### config.mk
export PLATFORM = ihp-sg13g2
export DESIGN_NAME = pc_unit
export DESIGN_NICKNAME = d
export VERILOG_FILES = /design/src/rtl/pc_unit.sv
export SDC_FILE = /design/constraint.sdc
export NUM_CORES = 1
export LEC_CHECK = 0
export ABC_AREA = 1
export BUFFER_PORTS_ARGS = -buffer_cell sg13g2_buf_4
export CAP_MARGIN = 0
export CORE_UTILIZATION = 45
export CTS_CLUSTER_SIZE = 4
export DETAILED_ROUTE_END_ITERATION = 16
export MAX_ROUTING_LAYER = Metal4
export PLACE_DENSITY = 0.82
export SETUP_SLACK_MARGIN = 0.5
export SKIP_LAST_GASP = 1
export SLEW_MARGIN = 30
export SYNTH_ARGS = -nofsm -noshare
export SYNTH_HDL_FRONTEND = slang
export SYNTH_SLANG_ARGS = --single-unit
export TNS_END_PERCENT = 5
### constraint.sdc
create_clock -name clk -period 2.9 [get_ports clk]
set_input_delay 0.58 -clock clk [delete_from_list [all_inputs] [get_ports clk]]
set_output_delay 0.58 -clock clk [all_outputs]
set_load 0.01 [all_outputs]
### src/rtl/pc_unit.sv
// Program counter unit: next-PC selection (trap/mret/redirect/stall/RAS/sequential)
// Latency: one cycle from any accepted next-PC source to pc; pc_seq is combinational
// Stall holds pc and RAS; trap, mret and redirect override stall. Optional RAS: PC_UNIT_RAS_EN
module pc_unit #(
    parameter int              XLEN         = 32,
    parameter logic [XLEN-1:0] RESET_VECTOR = '0,
    parameter int              C_EXT        = 0,
    parameter int              RAS_DEPTH    = 4
) (
    input  logic            clk,
    input  logic            rst,
    input  logic            stall,
    input  logic            inst_len16,
    input  logic            redirect_valid,
    input  logic [XLEN-1:0] redirect_target,
    input  logic            trap_valid,
    input  logic [XLEN-1:0] trap_vector,
    input  logic            mret_valid,
    input  logic [XLEN-1:0] mepc,
    input  logic            ras_push,
    input  logic            ras_pop,
    output logic [XLEN-1:0] pc,
    output logic [XLEN-1:0] pc_seq,
    output logic            misalign_err,
    output logic [XLEN-1:0] bad_addr,
    output logic            ras_empty
);

    logic [XLEN-1:0] r_pc;
    logic            r_misalign_err;
    logic [XLEN-1:0] r_bad_addr;

    logic [XLEN-1:0] w_step;
    logic [XLEN-1:0] w_pc_seq;
    logic [XLEN-1:0] w_trap_pc;
    logic [XLEN-1:0] w_mret_pc;
    logic            w_tgt_misaligned;
    logic            w_seq_ok;
    logic            w_pop_hit;
    logic [XLEN-1:0] w_ras_top;

    assign w_step           = ((C_EXT != 0) && inst_len16) ? XLEN'(2) : XLEN'(4);
    assign w_pc_seq         = r_pc + w_step;
    assign w_trap_pc        = {trap_vector[XLEN-1:2], 2'b00};
    assign w_mret_pc        = (C_EXT != 0) ? {mepc[XLEN-1:1], 1'b0} : {mepc[XLEN-1:2], 2'b00};
    assign w_tgt_misaligned = redirect_target[0] | ((C_EXT == 0) & redirect_target[1]);
    // Only a plain, unstalled cycle may touch the return-address stack
    assign w_seq_ok         = ~trap_valid & ~mret_valid & ~redirect_valid & ~stall;

`ifdef PC_UNIT_RAS_EN
    localparam int PTR_W = $clog2(RAS_DEPTH);

    // Circular buffer: r_top indexes the newest entry; a push on a full stack
    // lands on the oldest slot, so the count saturates at RAS_DEPTH.
    logic [XLEN-1:0]  r_ras [RAS_DEPTH];
    logic [PTR_W-1:0] r_top;
    logic [PTR_W:0]   r_cnt;
    logic             w_push_do;
    logic [PTR_W-1:0] w_top_inc;

    assign w_push_do = w_seq_ok & ras_push;
    assign w_pop_hit = w_seq_ok & ras_pop & (r_cnt != '0);
    assign w_ras_top = r_ras[r_top];
    assign w_top_inc = r_top + PTR_W'(1);
    assign ras_empty = (r_cnt == '0);

    // Stack update: combined push+pop replaces the top in place
    always_ff @(posedge clk) begin
        if (rst) begin
            r_top <= '0;
            r_cnt <= '0;
        end else if (w_push_do && w_pop_hit) begin
            r_ras[r_top] <= w_pc_seq;
        end else if (w_pop_hit) begin
            r_top <= r_top - PTR_W'(1);
            r_cnt <= r_cnt - (PTR_W+1)'(1);
        end else if (w_push_do) begin
            r_top            <= w_top_inc;
            r_ras[w_top_inc] <= w_pc_seq;
            if (r_cnt != (PTR_W+1)'(RAS_DEPTH)) begin
                r_cnt <= r_cnt + (PTR_W+1)'(1);
            end
        end
    end
`else
    logic w_unused_ras;

    assign w_unused_ras = ras_push ^ ras_pop;
    assign w_pop_hit    = 1'b0;
    assign w_ras_top    = '0;
    assign ras_empty    = 1'b1;
`endif

    // Next-PC selection in priority order; misalign flag lives for one cycle only
    always_ff @(posedge clk) begin
        if (rst) begin
            r_pc           <= RESET_VECTOR;
            r_misalign_err <= 1'b0;
            r_bad_addr     <= '0;
        end else begin
            r_misalign_err <= 1'b0;
            r_bad_addr     <= '0;
            if (trap_valid) begin
                r_pc <= w_trap_pc;
            end else if (mret_valid) begin
                r_pc <= w_mret_pc;
            end else if (redirect_valid) begin
                if (w_tgt_misaligned) begin
                    r_misalign_err <= 1'b1;
                    r_bad_addr     <= redirect_target;
                end else begin
                    r_pc <= redirect_target;
                end
            end else if (!stall) begin
                r_pc <= w_pop_hit ? w_ras_top : w_pc_seq;
            end
        end
    end

    assign pc           = r_pc;
    assign pc_seq       = w_pc_seq;
    assign misalign_err = r_misalign_err;
    assign bad_addr     = r_bad_addr;

endmodule

* Word-level counts from Yosys, hierarchy flattened *
Index checks and enable logic that the tools add are counted.

cells by class
  add/sub/neg operators = 1
  equality and inequality tests = 4
  muxes and demuxes = 6
  bitwise logic cells = 3
  reduce and logical (&&, ||, !) cells = 5

operators by type and width
  cell                                                   count
  2-to-1 mux 32 bit                                      5
  adder 32 x 3 -> 32 bit, second input constant          1
  OR reduction 5 bit                                     1
  inequality test 4 x 1 -> 1 bit, second input constant  1
  inequality test 4 bit, second input constant           1
  AND reduction 2 bit                                    2
  OR reduction 4 bit                                     1
  OR reduction 3 bit                                     1
  inequality test 2 x 1 -> 1 bit, second input constant  1
  inequality test 2 bit, second input constant           1
  inverter 1 bit                                         2
  2-to-1 mux 1 bit                                       1
  OR 1 bit                                               1

word-level totals
  register bits = 65
  input port bits = 105
  output and inout bits = 98
  logic and storage cells = 23

* Depth between registers and ports, before layout *
Gate-level depths: netlist of the first run.

  depth in word-level cells = 5
  gate-level depth with buffers = 18
  gate-level depth less buffers = 18

* Worst setup path before layout of the first run *
Ideal clock, no wire load.

  path type = register to output
  from = register r_pc[2] (netlist: pc[2])
  to = output port pc_seq[31]
  arrival = 2.080 ns
  data required time = 2.320 ns
  setup slack = 0.240 ns
  stages on the path, launching flop included = 14
  buffers on the path = 0
  path through = dfrbpq_1 > nand3_1 > nor3_2 > nand4_1 > nor3_2 > nand4_1 > nor3_2 > nand4_1 > nor3_2 > nand4_1 > nor3_2 > nand3_1 > nand2_1 > nand2_1

on the way
  longest elaborated chain between the ends = 1

RTL lines
  item                    RTL line  text
  from (decl)             29        logic [XLEN-1:0] r_pc;
  from (signal assigned)  104       r_pc <= w_trap_pc;
  from (signal assigned)  106       r_pc <= w_mret_pc;
  from (signal assigned)  112       r_pc <= redirect_target;
  adder 32 x 3 -> 32 bit  43        assign w_pc_seq = r_pc + w_step;
  to (decl)               23        output logic [XLEN-1:0] pc_seq,

No other way between the ends.

* Worst setup path in the final report of the first run *
  from = register r_pc[3] (netlist: pc[3])
  to = output port pc_seq[5]

The elaborated chain is that of the path after synthesis.

==> results of run 1 <==
-- registers in the layout, indices dropped and copies added (netlist names) --
register	cells
bad_addr	32
misalign_err	1
pc	32
-- worst paths after layout --
path | slack (ns) | endpoint | from | depth (start not counted)
worst max-delay path | -0.56 | pc_seq[5] | pc[3] | 31
worst min-delay path | 0.32 | pc[0] | pc[0] | 1
worst max register to register | -0.08 | pc[5] | pc[3] | 33
worst min register to register | 0.32 | pc[0] | pc[0] | 1
-- where the power goes --
group / internal [W] / switching [W] / total (W)
clock network: 0.000430 / 0.000280 / 0.000710
registers: 0.00126 / 0.0000294 / 0.00129
logic: 0.000194 / 0.000178 / 0.000372
-- kinds of logic (layout without fill, tap and decap cells) --
| group | Yosys count | in the layout |
|---|---|---|
| AOI/OAI and AO/OA | 128 | 128 |
| and+or+nand+nor | 106 | 106 |
| buffers and inverters | 94 | 389 |
| DFF | 65 | 65 |
| xor gates and xnor gates | 17 | 17 |
| other | 1 | 66 |
-- what timing repair did --
| action | CTS | global route |
|---|---|---|
| setup buffers | 50 | 4 |
| hold buffers | 0 | 0 |
| endpoints found under the setup margin | 22 | 27 |
| resized for setup | 6 | 15 |
| pin swaps | 10 | 1 |
-- critical path, delay by kind of cell, from the launching register on --
kind / cells / cell delay (ns)
AND/OR/NAND/NOR: 1 / 0.11
flip-flops: 1 / 0.20
XOR/XNOR: 1 / 0.09
buffers and inverters: 29 / 2.12
-- per-layer routing --
metal	GRT usage, %	part of all wire (%)
Metal2	33.5	55
Metal3	15.4	37
Metal4	0.876	7.9
Metal5	-	0
-- cells in the final DEF (no fill, tap or decap), types with 3 or more instances in the layout --
master | synthesis | routed
nor2_1 | 26 | 26
nand4_1 | 10 | 10
inv_1 | 63 | 78
nand2_1 | 21 | 21
buf_1 | 24 | 86
nand3_1 | 5 | 5
xnor2_1 | 15 | 15
a221oi_1 | 48 | 48
a21oi_1 | 45 | 45
nor3_1 | 6 | 3
buf_2 | 0 | 7
buf_4 | 0 | 195
nor2b_1 | 29 | 29
nor3_2 | 5 | 8
dfrbpq_1 | 65 | 64
tiehi | 1 | 66
buf_8 | 6 | 22
o21ai_1 | 33 | 33
-- through the flow --
step / utilization (%) / cell area, µm²
5_1_grt: 77.0 / 10800
3_3_place_gp: 69.8 / 9780
4_1_cts: 76.1 / 10700
6_report: 77.0 / 10800
3_5_place_dp: 69.8 / 9780
2_1_floorplan: - / 6950
-- cell type report --
type | count | area, µm²
Clock buffer | 17 | 392
Clock inverter | 15 | 81.6
Fill cell | 585 | 3230
Inverter | 64 | 354
Multi-Input combinational cell | 251 | 2640
Sequential cell | 65 | 3190
Tie cell | 66 | 479
Timing Repair Buffer | 293 | 3650
==> impl_results.md, run 1 <==
- DR iter-0 viols: slightly above 500
- Leakage: approximately 300 nW
- Largest family of logic cells by synthesized area: compound AO/OA/AOI/OAI gates
- H-tree depth: 4
- Critical path class: reg -> out
- Final WL: about 22000 µm
- I/O pins: approximately 200
- Setup TNS: -2.95 ns
- DIE AREA: 0.0240 mm²
- Largest area contributor in the netlist: dfrbpq_1
- Worst path arrival time: ~2.9 ns
- Yosys reg bits: 65
- Critical Path End Type: primary output
- GR Overflow Total: 0
- Max FO, Critical Path: 3
- Failing checks: fanout limit, setup timing
- Final net count: around 860
- Slowest cell on the critical path: dfrbpq_2
- Remaining antenna violation count: 0
- Synth Instances: ~410
- Total GRT Usage: approximately 16%
- Yosys top cell area share: roughly 50%
- WP data required: about 2.3 ns
- Hold WS: roughly 0.32 ns
- Main synth FF type: dfrbpq_1
- # diodes: 0
- DRT Metal2 WL: 12000 µm
- Non-filler cells, final: 771
- Slew Viols, Final: 0
- Worst Tran Pin Value: between 0.2 and 0.3 ns
- Commonest cells post-synth: dfrbpq_1, inv_1, a221oi_1
- Register area share after synthesis: 49.1%
- Vias in the first global route: around 4200
- Initial antenna violation count: 0
- Fin worst setup slack: -0.559 ns
- Tap Count: 0
- Slew margin rel.: between 80% and 90%
- Avg Cell Area, Syn: roughly 16 µm²
- Max-cap violations: 0
- Fin. Hold Viols: 0
- Cell repeated most along the worst path: buf_1
- CTS Buf Count: 17
- Worst skew pair latency: 0.33 ns
- Die X-Extent: about 150 µm
- Mapped cell area: about 0.0065 mm²
- Wirelength per Cell: between 20 and 30 µm
- CTS tree: done
- Syn. warnings: 1
- CP startpoint kind: flop
- Dominant cells by area after synthesis: dfrbpq_1, a221oi_1, a21oi_1
- Count of unique library cells instantiated by Yosys: 22
- Clk slew on worst S/H paths: 0.03 ns
- Pwr/cell area: about 220 mW/mm²
- Cell total after placement: slightly below 700
- VDD IR max: around 3.7 mV
- CTS Root Cell: buf_4
- Final setup viols: 10
- DP Worst Slack: -0.126 ns
- Row cnt: 31
- DR vias/cell: approximately 5.7
- Simple-gate share of the synthesized area: 14.5%
- Post-synthesis xor/xnor area fraction: 3.81%
- Mux cell area share after synthesis: 0%
- Most common cell in the netlist: dfrbpq_1
- Complex-gate fraction of the synthesized area: between 20% and 30%
- Max Root-Sink Buffers: 2
- Max Clk Rate: ~0.29 GHz
- Clock skew: approximately 0.006 ns
- Die H: 155 µm
- Placer congestion estimate: 0.706
- Dpl hpwl: 16500 µm
- Period utilisation layout: 119%
- CP peak stage delay: 0.20 ns
- Via count: roughly 4400
- RSZ-0062 raised after global routing: true
- Detail Route Metal3 WL: 8170 µm
- Clock sink count: 65
- Share of post-route cells with drive strength above 1: a little under a third
- Drt pass-1 iters: 5
- DRC Markers: 0
- Status: finished with violations
- Largest net degree at the start of global routing: 17
- Core Region: 0.0140 mm²
- Metal4 WL post-DR: roughly 1700 µm
- Max-fanout violation count: 1
- Minimum clock period: 3.46 ns
- Starting Density: approximately 46%
- IO buf count: about 190
- Area growth from synthesis to layout: 66.3%
- Global-route wire length before repair: 31400 µm
- Hold WC Path Type: reg -> reg
- Total Power: about 0.0024 W
Note: power is estimated with default switching activity, not from simulation.
==> inputs of run 2 (changes only) <==
--- a/config.mk
+++ b/config.mk
@@ -8,6 +8,7 @@
 export ABC_AREA = 1
 export BUFFER_PORTS_ARGS = -buffer_cell sg13g2_buf_4
 export CAP_MARGIN = 0
+export CORE_MARGIN = 22
 export CORE_UTILIZATION = 45
 export CTS_CLUSTER_SIZE = 4
 export DETAILED_ROUTE_END_ITERATION = 16
==> impl_results.md, run 2 (synthesized netlist as in run 1, its figures left out) <==
- Period utilisation layout: 107%
- Crit path to: pc_seq[30]
- Worst R2R End: pc[31]
- Critical Path End Type: primary output
- Failing checks: fanout limit, setup timing
- Hold WC Path Type: reg -> reg
- Register share of total power: a little over half
- I/O pins: between 200 and 250
- Die H: 164 µm
- Remaining antenna violation count: 0
- Most common cell after layout, fill and taps aside: buf_4
- DRC Markers: 0
- VDD IR max: about 3.9 mV
- CTS Buf Count: 17
- Fin. Hold Viols: 0
- Hold path startpoint: pc[1]
- DIE AREA: 0.0269 mm²
- Global-route wire length before repair: 30300 µm
- Die X-Extent: around 160 µm
- DRT Metal2 WL: 11500 µm
- Clock network power share: approximately 30%
- Final net count: about 840
- IO buf count: about 190
- Initial antenna violation count: 0
- Combinational power share: around 15%
- Leakage: roughly 300 nW
- Switch Pwr: between 0.0004 and 0.0005 W
- Critical path class: reg -> out
- Max Root-Sink Buffers: 2
- Vias in the first global route: about 4100
- CP startpoint kind: flop
- Starting Density: about 46%
- Fin worst setup slack: -0.192 ns
- Internal: approximately 0.0019 W
- Final setup viols: 9
- R2r startpoint: pc[6]
- Final WL: roughly 21000 µm
- Max Clk Rate: ~0.32 GHz
- # diodes: 0
- Total GRT Usage: roughly 14%
- Slew Viols, Final: 0
- Wirelength per Cell: around 28 µm
- Max FO, Critical Path: 3
- Clk slew on worst S/H paths: about 0.030 ns
- Max-cap violations: 0
- Drt pass-1 iters: 5
- Post-route cell area: 0.0106 mm²
- Area growth from synthesis to layout: 63.3%
- Minimum clock period: 3.09 ns
- Switching part of the total: about a fifth
- Most frequent cells in the layout: buf_4, inv_1, buf_1
- Worst skew pair latency: about 0.33 ns
- Hold_buf cts: 0
- Clock sink count: 65
- Placed inst area: roughly 0.01 mm²
- Share of post-route cells with drive strength above 1: 31.8%
- Via count: roughly 4200
- Final core utilization: about three quarters
- Largest net degree at the start of global routing: 17
- Hold Path Stages: 1
- DR vias/cell: 5.54
- Detail Route Metal3 WL: 8210 µm
- Clock skew: between 0.005 and 0.006 ns
- Pwr/cell area: between 200 and 250 mW/mm²
- Metal4 WL post-DR: roughly 1300 µm
- Status: finished with violations
- FF-to-FF path depth: 28
- GR Overflow Total: 0
- Row cnt: 31
- CTS tree: done
- Dpl hpwl: between 15000 and 20000 µm
- WP data required: between 2 and 2.5 ns
- DR iter-0 viols: between 200 and 300
- Flop2flop setup slack: -0.14 ns
- Tap Count: 0
- H-tree depth: 4
- CP startpoint: pc[2]
- Core Region: between 0.01 and 0.015 mm²
- Slew margin rel.: slightly below 90%
- Max-fanout violation count: 1
- Worst path arrival time: roughly 2.5 ns
- Worst Tran Pin Value: ~0.33 ns
- Placer congestion estimate: 0.705
- CTS Root Cell: buf_4
- RSZ-0062 raised after global routing: true
[run 2: cell count changes in the layout (fill, tap and decap cells not counted), sizes merged]
cell  delta
buf     -19
[run 2: critical path, cell delays in order, from the launching register on]
cell and delay [ns]:
dfrbpq_2 0.20, nand2_2 0.07, nor3_2 0.11, nand4_1 0.16
nor3_2 0.17, nand4_1 0.20, nor3_2 0.16, nand4_1 0.18
nor3_2 0.16, nand4_1 0.20, nor3_2 0.15, nand4_1 0.14
nand2_1 0.09, nand2_2 0.07, inv_2 0.04, buf_8 0.07
[run 2: what timing repair did]
item                                    4_1_cts  5_1_grt
setup buffers                                18       20
pin swaps                                     7       13
gates resized for setup                       4       13
gates cloned                                  0        0
endpoints found under the setup margin       18       25
[run 2: power by group through the flow]
stage               Sequential (W)  Clock, W  Combinational [W]
floorplan                  0.00131         0           0.000135
global placement           0.00130         0           0.000347
detailed placement         0.00130         0           0.000355
CTS                        0.00129  0.000718           0.000357
global route               0.00130  0.000755           0.000390
finish                     0.00129  0.000703           0.000361
[run 2: how the worst min path moves through the flow]
stage                     slack (ns)  endpoint
after floorplan                 0.30     pc[0]
after global placement          0.31     pc[1]
after detailed placement        0.32     pc[1]
after CTS                       0.34     pc[1]
after global routing            0.35     pc[1]
final                           0.33     pc[1]
[run 2: metal layers]
metal | up-vias | GRT usage (%) | part of all wire (%)
Metal1 | 2091 | - | -
Metal2 | 1886 | 28.8 | 55
Metal3 | 187 | 14.1 | 39
Metal4 | 0 | 0.447 | 6.1
Metal5 | - | - | 0
[run 2: final cells by class]
cell class / instances / area [µm²]
Multi-Input combinational cell: 251 / 2660
Timing Repair Buffer: 274 / 3420
Clock buffer: 17 / 392
Sequential cell: 65 / 3190
Clock inverter: 15 / 81.6
Inverter: 64 / 357
Tie cell: 66 / 479
Fill cell: 608 / 3430
[run 2: per-stage QoR]
step / hold WS, ns / cells / setup slack [ns] / total power, W / setup TNS, ns
4_1_cts: 0.337 / 732 / -0.0994 / 0.00237 / -0.360
5_1_grt: 0.351 / 752 / -0.403 / 0.00244 / -3.13
3_5_place_dp: 0.317 / 682 / -0.0116 / 0.00166 / -0.0220
2_1_floorplan: 0.300 / 476 / 0.240 / 0.00144 / 0
3_3_place_gp: 0.309 / 682 / 0.0451 / 0.00165 / 0
6_report: 0.331 / 752 / -0.192 / 0.00236 / -1.21
